===== src/rtl/operand_fetch_pkg.sv =====
// Shared instruction-field decode for operand fetch and write-back, so both
// ends of the pipeline agree on which registers an instruction reads and writes.
package operand_fetch_pkg;

   localparam int DATA_W_DEF = 16;
   localparam int AW_DEF     = 3;
   localparam int INSTR_W    = 16;

   localparam int OP1_MSB = 15;
   localparam int OP1_LSB = 14;
   localparam int RA_MSB  = 13;
   localparam int RA_LSB  = 11;
   localparam int RB_MSB  = 10;
   localparam int RB_LSB  = 8;
   localparam int OP3_MSB = 7;
   localparam int OP3_LSB = 4;

   typedef enum logic [1:0] {
      OP1_LD  = 2'b00,
      OP1_ST  = 2'b01,
      OP1_IMM = 2'b10,
      OP1_ALU = 2'b11
   } op1_e;

   function automatic op1_e get_op1(input logic [INSTR_W-1:0] instr);
      return op1_e'(instr[OP1_MSB:OP1_LSB]);
   endfunction

   function automatic logic [2:0] get_ra(input logic [INSTR_W-1:0] instr);
      return instr[RA_MSB:RA_LSB];
   endfunction

   function automatic logic [2:0] get_rb(input logic [INSTR_W-1:0] instr);
      return instr[RB_MSB:RB_LSB];
   endfunction

   function automatic logic [3:0] get_op3(input logic [INSTR_W-1:0] instr);
      return instr[OP3_MSB:OP3_LSB];
   endfunction

   function automatic logic op3_no_write(input logic [3:0] op3);
      return (op3 == 4'd7) || (op3 == 4'd13) || (op3 == 4'd14) || (op3 == 4'd15);
   endfunction

   // op2 shares the Ra field position
   function automatic logic op2_writes(input logic [2:0] op2);
      return (op2 == 3'b000) || (op2 == 3'b001) || (op2 == 3'b010);
   endfunction

   function automatic logic uses_ra(input logic [INSTR_W-1:0] instr);
      op1_e op1;
      op1 = get_op1(instr);
      return (op1 == OP1_ALU) || (op1 == OP1_ST);
   endfunction

   function automatic logic uses_rb(input logic [INSTR_W-1:0] instr);
      op1_e       op1;
      logic [2:0] op2;
      op1 = get_op1(instr);
      op2 = get_ra(instr);
      if (op1 == OP1_IMM)
         return (op2 == 3'b001) || (op2 == 3'b010);
      return 1'b1;
   endfunction

   function automatic logic dest_we(input logic [INSTR_W-1:0] instr);
      logic r;
      r = 1'b0;
      case (get_op1(instr))
         OP1_LD:  r = 1'b1;
         OP1_ALU: r = !op3_no_write(get_op3(instr));
         OP1_IMM: r = op2_writes(get_ra(instr));
         default: r = 1'b0;
      endcase
      return r;
   endfunction

   function automatic logic [2:0] dest_addr(input logic [INSTR_W-1:0] instr);
      return (get_op1(instr) == OP1_LD) ? get_ra(instr) : get_rb(instr);
   endfunction

endpackage


===== src/rtl/operand_fetch_reg_file_2r1w.sv =====
// 8-entry register file: one synchronous write port, two combinational reads.
module reg_file_2r1w #(
   parameter int DATA_W = 16,
   parameter int AW     = 3
) (
   input  logic              clock,
   input  logic              reset_n,
   input  logic              i_we,
   input  logic [AW-1:0]     i_waddr,
   input  logic [DATA_W-1:0] i_wdata,
   input  logic [AW-1:0]     i_raddr_a,
   input  logic [AW-1:0]     i_raddr_b,
   output logic [DATA_W-1:0] o_rdata_a,
   output logic [DATA_W-1:0] o_rdata_b
);

   localparam int DEPTH = 1 << AW;

   logic [DATA_W-1:0] r_mem [DEPTH];

   always_ff @(posedge clock or negedge reset_n) begin
      if (!reset_n) begin
         for (int i = 0; i < DEPTH; i++) r_mem[i] <= '0;
      end else if (i_we) begin
         r_mem[i_waddr] <= i_wdata;
      end
   end

   assign o_rdata_a = r_mem[i_raddr_a];
   assign o_rdata_b = r_mem[i_raddr_b];

endmodule


===== src/rtl/operand_fetch.sv =====
// Operand fetch: decodes sources, reads the register file with write-back
// bypass, tracks pending writes, and hands a registered bundle to execute.
module operand_fetch
   import operand_fetch_pkg::*;
#(
   parameter int DATA_W = DATA_W_DEF,
   parameter int AW     = AW_DEF
) (
   input  logic              clock,
   input  logic              reset_n,
   input  logic              in_valid,
   output logic              in_ready,
   input  logic [15:0]       in_instr,
   input  logic              wr_en,
   input  logic [AW-1:0]     wr_addr,
   input  logic [DATA_W-1:0] wr_data,
   output logic              out_valid,
   input  logic              out_ready,
   output logic [15:0]       out_instr,
   output logic [DATA_W-1:0] op_a,
   output logic [DATA_W-1:0] op_b,
   output logic [AW-1:0]     out_rd,
   output logic              out_we
);

   localparam int NREG = 1 << AW;

   logic [NREG-1:0]   r_pending;
   logic [NREG-1:0]   w_pending_nxt;
   logic [AW-1:0]     w_ra;
   logic [AW-1:0]     w_rb;
   logic [AW-1:0]     w_dest;
   logic              w_use_a;
   logic              w_use_b;
   logic              w_dest_we;
   logic [DATA_W-1:0] w_rf_a;
   logic [DATA_W-1:0] w_rf_b;
   logic [DATA_W-1:0] w_opnd_a;
   logic [DATA_W-1:0] w_opnd_b;
   logic              w_hit_a;
   logic              w_hit_b;
   logic              w_hit_d;
   logic              w_stall;
   logic              w_issue;

   assign w_ra      = get_ra(in_instr);
   assign w_rb      = get_rb(in_instr);
   assign w_dest    = dest_addr(in_instr);
   assign w_use_a   = uses_ra(in_instr);
   assign w_use_b   = uses_rb(in_instr);
   assign w_dest_we = dest_we(in_instr);

   reg_file_2r1w #(.DATA_W(DATA_W), .AW(AW)) u_rf (
      .clock     (clock),
      .reset_n   (reset_n),
      .i_we      (wr_en),
      .i_waddr   (wr_addr),
      .i_wdata   (wr_data),
      .i_raddr_a (w_ra),
      .i_raddr_b (w_rb),
      .o_rdata_a (w_rf_a),
      .o_rdata_b (w_rf_b)
   );

   assign w_hit_a  = wr_en && (wr_addr == w_ra);
   assign w_hit_b  = wr_en && (wr_addr == w_rb);
   assign w_hit_d  = wr_en && (wr_addr == w_dest);
   assign w_opnd_a = w_hit_a ? wr_data : w_rf_a;
   assign w_opnd_b = w_hit_b ? wr_data : w_rf_b;

   // A pending register being written this cycle is resolved by the bypass
   assign w_stall = (w_use_a   && r_pending[w_ra]   && !w_hit_a) ||
                    (w_use_b   && r_pending[w_rb]   && !w_hit_b) ||
                    (w_dest_we && r_pending[w_dest] && !w_hit_d);

   assign in_ready = !w_stall && (!out_valid || out_ready);
   assign w_issue  = in_valid && in_ready;

   // Set by issue is applied after the clear so it wins on a collision
   always_comb begin
      w_pending_nxt = r_pending;
      if (wr_en) w_pending_nxt[wr_addr] = 1'b0;
      if (w_issue && w_dest_we) w_pending_nxt[w_dest] = 1'b1;
   end

   always_ff @(posedge clock or negedge reset_n) begin
      if (!reset_n) begin
         r_pending <= '0;
         out_valid <= 1'b0;
         out_instr <= '0;
         op_a      <= '0;
         op_b      <= '0;
         out_rd    <= '0;
         out_we    <= 1'b0;
      end else begin
         r_pending <= w_pending_nxt;
         if (w_issue) begin
            out_valid <= 1'b1;
            out_instr <= in_instr;
            op_a      <= w_opnd_a;
            op_b      <= w_opnd_b;
            out_rd    <= w_dest;
            out_we    <= w_dest_we;
         end else if (out_ready) begin
            out_valid <= 1'b0;
         end
      end
   end

endmodule


===== config.mk =====
export PLATFORM = asap7
export DESIGN_NAME = operand_fetch
export DESIGN_NICKNAME = d
export VERILOG_FILES = /design/src/rtl/operand_fetch_pkg.sv /design/src/rtl/operand_fetch_reg_file_2r1w.sv /design/src/rtl/operand_fetch.sv
export SDC_FILE = /design/constraint.sdc
export NUM_CORES = 1
export LEC_CHECK = 0
export BUFFER_PORTS_ARGS = -buffer_cell BUFx4_ASAP7_75t_R
export CAP_MARGIN = 0
export CORE_MARGIN = 0.75
export CORE_UTILIZATION = 50
export CORNER = WC
export CTS_BUF_LIST = BUFx4_ASAP7_75t_R
export DETAILED_ROUTE_END_ITERATION = 8
export PLACE_DENSITY = 0.7
export RECOVER_POWER = 100
export SYNTH_ARGS = -nofsm -noshare
export SYNTH_HDL_FRONTEND = slang
export SYNTH_SLANG_ARGS = --single-unit
export TNS_END_PERCENT = 30

===== constraint.sdc =====
# times in ps, capacitances in fF
create_clock -name clock -period 703 [get_ports clock]
set_input_delay 105.45 -clock clock [delete_from_list [all_inputs] [get_ports clock]]
set_output_delay 105.45 -clock clock [all_outputs]
set_load 1 [all_outputs]

## Yosys cells after proc, flatten, opt, wreduce, memory -nomap -nowiden

Index checks and enable logic that the tools add are counted.

- Register bits: 189
- Latch bits: 0
- Memory bits (writable): 0
- Bits in read-only memories: 0
- Bits of input ports: 40
- Output and inout bits: 54
- Logic and storage cells: 107
- Memories: 0

- Add/sub/neg operators: 0
- Multiply operators: 0
- Div/mod/pow operators: 0
- Magnitude comparators: 10
- Equality and inequality tests: 12
- Shift operators: 0
- Multiplexer cells: 30
- Bitwise logic cells: 6
- Reduce and logical (&&, ||, !) cells: 34

Operators with widths:

| cell | count |
|---|---|
| $bwmux W128 | 1 |
| $mux W16 | 7 |
| $bmux W16 S3 | 2 |
| $demux W16 S3 | 1 |
| $lt A3 B4 Y1 const B | 4 |
| $mux W8 | 2 |
| $logic_and A1 B1 Y1 | 15 |
| $eq A4 B4 Y1 const B | 3 |
| $ge A4 B4 Y1 const B | 3 |
| $not A3 Y4 | 3 |
| $logic_or A1 B1 Y1 | 10 |
| $mux W1 | 10 |
| $bmux W1 S3 | 3 |
| $eq A3 B3 Y1 | 3 |
| $and A8 B8 Y8 | 1 |
| $not A8 Y8 | 1 |
| $or A8 B8 Y8 | 1 |
| $demux W1 S3 | 2 |
| $ge A3 B1 Y1 const B | 2 |
| $logic_not A1 Y1 | 6 |
| $eq A2 B2 Y1 const B | 2 |
| $eq A4 B3 Y1 const B | 1 |
| $lt A4 B1 Y1 const B | 1 |
| $eq A3 B1 Y1 const B | 1 |
| 7 further kinds | 7 |

## Longest topological paths before layout

- Depth in word-level cells: 14
- Mapped depth: 11
- Mapped depth without buffers: 7

## Cells and area by module

A second synthesis with hierarchy kept.

- Cells, all modules: 1249
- Area, all modules: 168.384 um2

Modules (own cells, without submodules):

| module | instances | cells an instance | area each (um2) | sequential area each (um2) |
|---|---|---|---|---|
| reg_file_2r1w | 1 | 820 | 113.170 | 48.522 |
| operand_fetch | 1 | 429 | 55.214 | 23.124 |

## Worst setup path before layout

Ideal clock, no wire load.

- Path type: input to output
- Start point: in in_instr[14]
- End point: out in_ready
- Data arrival time: 500.8 ps
- Required time: 597.6 ps
- Slack: 96.8 ps
- Cell stages on the path: 11
- Buffers on the path: 4
- Cell sequence: BUFx6f > OA21x2 > AO21x1 > BUFx6f > OR2x2 > OA33x2 > AND4x2 > BUFx6f > BUFx2 > OR3x1 > INVx1

- Word-level cells in the longest chain between the ends: 9
- Elaborated cells on any way between the ends: 24
- Those cells by class: 4 x eq/ne; 6 x mux; 14 x reduce/logical

RTL lines:

| item | RTL line | source |
|---|---|---|
| start, declared | operand_fetch.sv:13 | `input logic [15:0] in_instr,` |
| $logic_not A2 Y1 or $eq A2 B2 Y1 (tied branches) | operand_fetch_pkg.sv:69, operand_fetch_pkg.sv:79, operand_fetch_pkg.sv:61 |  |
| $mux W3 or $mux W1 (tied branches) | operand_fetch_pkg.sv:79, operand_fetch_pkg.sv:61 |  |
| $bmux W1 S3, or another cell as far along | operand_fetch.sv:74 | `(w_dest_we && r_pending[w_dest] && !w_hit_d);` |
| $mux W1 (not written as such), or another cell as far along | operand_fetch.sv:74 |  |
| $logic_and A1 B1 Y1, or another cell as far along | operand_fetch.sv:74 |  |
| $logic_and A1 B1 Y1 or $logic_or A1 B1 Y1 (tied branches) | operand_fetch.sv:74, operand_fetch.sv:72 |  |
| $logic_or A1 B1 Y1 * | operand_fetch.sv:73 | `(w_use_b && r_pending[w_rb] && !w_hit_b) \|\|` |
| $logic_not A1 Y1 * | operand_fetch.sv:76 | `assign in_ready = !w_stall && (!out_valid \|\| out_ready);` |
| $logic_and A1 B1 Y1 * | operand_fetch.sv:76 |  |
| end, declared | operand_fetch.sv:12 | `output logic in_ready,` |

Mark *: on every way between the ends. The rest lies on a longest branch, timed or not. The select of a mux whose other input is x is not followed.

## Worst setup path in the final report

- Start point: reg r_pending[2]
- End point: reg out_instr[3]

- Word-level cells in the longest chain between the ends: 9
- Elaborated cells on any way between the ends: 17
- Those cells by class: 6 x mux; 11 x reduce/logical

RTL lines:

| item | RTL line | source |
|---|---|---|
| start, declared | operand_fetch.sv:28 | `logic [NREG-1:0] r_pending;` |
| start signal, assigned | operand_fetch.sv:96 | `r_pending <= w_pending_nxt;` |
| $bmux W1 S3 (on tied branches) | operand_fetch.sv:72, operand_fetch.sv:73 |  |
| $mux W1 (on tied branches) | operand_fetch.sv:72, operand_fetch.sv:73 |  |
| $logic_and A1 B1 Y1 (on tied branches) (2 in series) | operand_fetch.sv:72, operand_fetch.sv:73 |  |
| $logic_or A1 B1 Y1 | operand_fetch.sv:72 | `assign w_stall = (w_use_a && r_pending[w_ra] && !w_hit_a) \|\|` |
| $logic_or A1 B1 Y1 * | operand_fetch.sv:73 |  |
| $logic_not A1 Y1 * | operand_fetch.sv:76 |  |
| $logic_and A1 B1 Y1 * | operand_fetch.sv:76 |  |
| $logic_and A1 B1 Y1 * | operand_fetch.sv:77 | `assign w_issue = in_valid && in_ready;` |
| end signal, assigned | operand_fetch.sv:99 | `out_instr <= in_instr;` |
| end, declared | operand_fetch.sv:19 | `output logic [15:0] out_instr,` |

Marked as above.
A chain may end at the register's enable or synchronous reset.

==> impl_metrics.yaml <==
sta:
  fmax_ghz: 1.50
  finalCritPeriodShare_pct: 95.0
  tightest_slew_ps: 519
  rsz0062_at_grt: "false"
  maxSlewHeadroom_pct: -62.2
  fin_crit_ps: 668
  drv_slew: 194
  skew_ps: 9.06
  hold_violations: 0
  fin_tns_setup_ps: 0
  setup_violations: 0
synth:
  synthCells: 1276
  ys_ff_latch: 189
  yosys.area.top_type: "DFFASRHQNx1"
  ys_types: 38
  synth_flop_cell: "DFFASRHQNx1"
  avgSynthCellArea_um2: 0.132
  synth.top_cells.by_area: "DFFASRHQNx1 42%, AO21x1 7.8%, NOR2x1 6.7%"
  yosys_warnings: 1
  seq_area_frac_synth_pct: 42.5
  synthTopCellsByCount: "189 x DFFASRHQNx1, 155 x INVx1, 151 x AO21x1"
  postSynth.asyncResetShare_pct: 100
  yosysTopAreaCellShare_pct: 42.5
  synth_most_common_cell: "DFFASRHQNx1"
  synth_area_um2: 169
floorplanning:
  core_um2: 332
  die_w_um: 19.9
  dieArea_um2: 395
  ios: 94
  core.rowCount: 67
  fp.dieH_um: 19.9
  start_util_pct: 50.8
clocking:
  root_buffer: "BUFx4"
  path_clk_slew_ps: 46
  h-tree-depth: 4
  clock_latency_ps: 117
  cts.sinks: 189
  cts_buffer_depth: 2
  postCtsSetupRepairBufs: 0
  numCtsBuffers: 17
  hold_buffers: 1
  cts_tree: "built"
  cts_resized: 0
routing:
  drtIter0Drc: 318
  dr.pass1.iters: 4
  drt_wl_total_mm: 3.83
  via_count: 12500
  drtAntennaViolNets: 0
  via_per_inst: 7.61
  wl_per_cell_um: 2.34
  drc: 0
grt:
  grt_pass1_vias: 10500
  grt_max_degree: 85
  grt_pass1_wl_mm: 5.82
  grt_overflow: 0
  grt.total_usage_pct: 11.8
power:
  power_uw: 870
  vdd_ir_drop_max_v: 0.00129
  power.density_nw_per_um2: 4650
  p_leak_nw: 1590
cells_and_area:
  area_delta_synth_final_pct: 10.9
  drive_gt1_share_pct: 25.0
  fin_nets: 1532
  antenna_cells: 0
worst_setup_path:
  cp.arrival_ps: 778
  path_max_fanout: 21
  endpoint_kind: "flop"
  worstPathCellList: "AND2x2 -> AO21x1 -> AO22x1 -> OR5x1 -> NAND3x1 -> NOR2x2 -> BUFx2 -> OA21x2"
  cp.required_ps: 814
  max_stage_delay_ps: 122
  critPathKind: "reg2reg"
  slowest_stage: "DFFASRHQNx1"
  rrSetupSlack_ps: 35
  worstSetupStartpointType: "flop"
status:
  violations: "slew limit"
  status: "complete, but fails checks"
place:
  dp_hpwl_mm: 2.58
  io_buffer_count: 93
  routabilityCongestion: 0.571
run:
  max_cap_viol_count: 0
min_path:
  hold_class: "in2reg"
## area by class of cell
type / count / area [µm²]
Clock buffer: 18 / 1.84
Clock inverter: 12 / 1.53
Fill cell: 1871 / 145
Inverter: 156 / 6.84
Multi-Input combinational cell: 809 / 80.7
Sequential cell: 189 / 71.6
Tap cell: 134 / 3.91
Tie cell: 189 / 8.27
Timing Repair Buffer: 130 / 12.3
## cell usage in the layout (no fill, tap or decap), types with 10 or more instances in the layout
cell           n
AND2x2        10
AND3x1        21
AO21x1       151
AO221x1       16
AOI21x1       17
BUFx2         32
BUFx4        108
DFFASRHQNx1  189
INVx1        155
NAND2x1      116
NOR2x1       130
OA211x2       89
OA21x2        91
OAI21x1       16
OAI22x1       38
OR3x1         71
TIEHIx1      189
## metrics by stage
stage | hold WS, ps | worst slack, ps | cells | utilization, % | instance area, µm²
6_report | 34.6 | 35.3 | 1637 | 56.3 | 187
5_1_grt | 27.4 | 11.6 | 1637 | 56.3 | 187
4_1_cts | 12.2 | 33.8 | 1637 | 56.5 | 188
3_5_place_dp | 83.0 | 74.3 | 1606 | 55.5 | 184
3_3_place_gp | 84.1 | 79.4 | 1606 | 55.5 | 184
2_1_floorplan | 77.2 | 96.8 | 1464 | - | 177
## worst max-delay path, delay by kind of cell (launching register included)
kind                   cells  cell delay [ps]
AND/OR/NAND/NOR            4              315
flip-flops                 1              122
buffers and inverters      1               93
AO/OA/AOI/OAI              3              127
## metal layers
metal	share of wire (%)	GRT usage, %	routed length, µm	up-vias
M1	-	-	-	4514
M2	39	32.1	1490	6936
M3	45	21.8	1740	951
M4	14	2.82	548	58
M5	1.1	1.55	42	4
M6	0.052	0	2	2
M7	0.026	0	1	-
## state kept, by name (all words and copies together) (netlist names)
signal / flops
u_rf.r_mem: 128
op_a: 16
op_b: 16
out_instr: 16
r_pending: 8
out_rd: 3
out_valid: 1
out_we: 1
## cells by family (layout without fill, tap and decap cells)
logic type               count (synthesis)  after routing  synth area share, %
AND/OR/NAND/NOR                        372            372                 19.7
flip-flops                             189            189                 42.5
buffers and inverters                  277            316                 9.57
other                                    1            189               0.0259
XOR/XNOR                                10             10                0.968
adder cells (fa/ha/maj)                  1              1               0.0778
AO/OA/AOI/OAI                          426            426                 27.2
## report_power, final
part	switching, mW	leakage (nW)	internal [mW]
clock	0.0901	48.0	0.0439
combinational	0.150	1080	0.198
sequential	0.0561	462	0.330
## path summary, 6_finish.rpt
kind                                    from         endpoint  cells after the start
worst min-delay path               out_ready        out_valid                      3
min in group asynchronous            reset_n  u_rf.r_mem[111]                      2
worst max-delay path            r_pending[2]     out_instr[3]                      8
worst max register to register  r_pending[2]     out_instr[3]                      8
max in group asynchronous            reset_n   u_rf.r_mem[42]                      3
worst min register to register        out_we           out_we                      1
(Power assumes the default switching activity.)
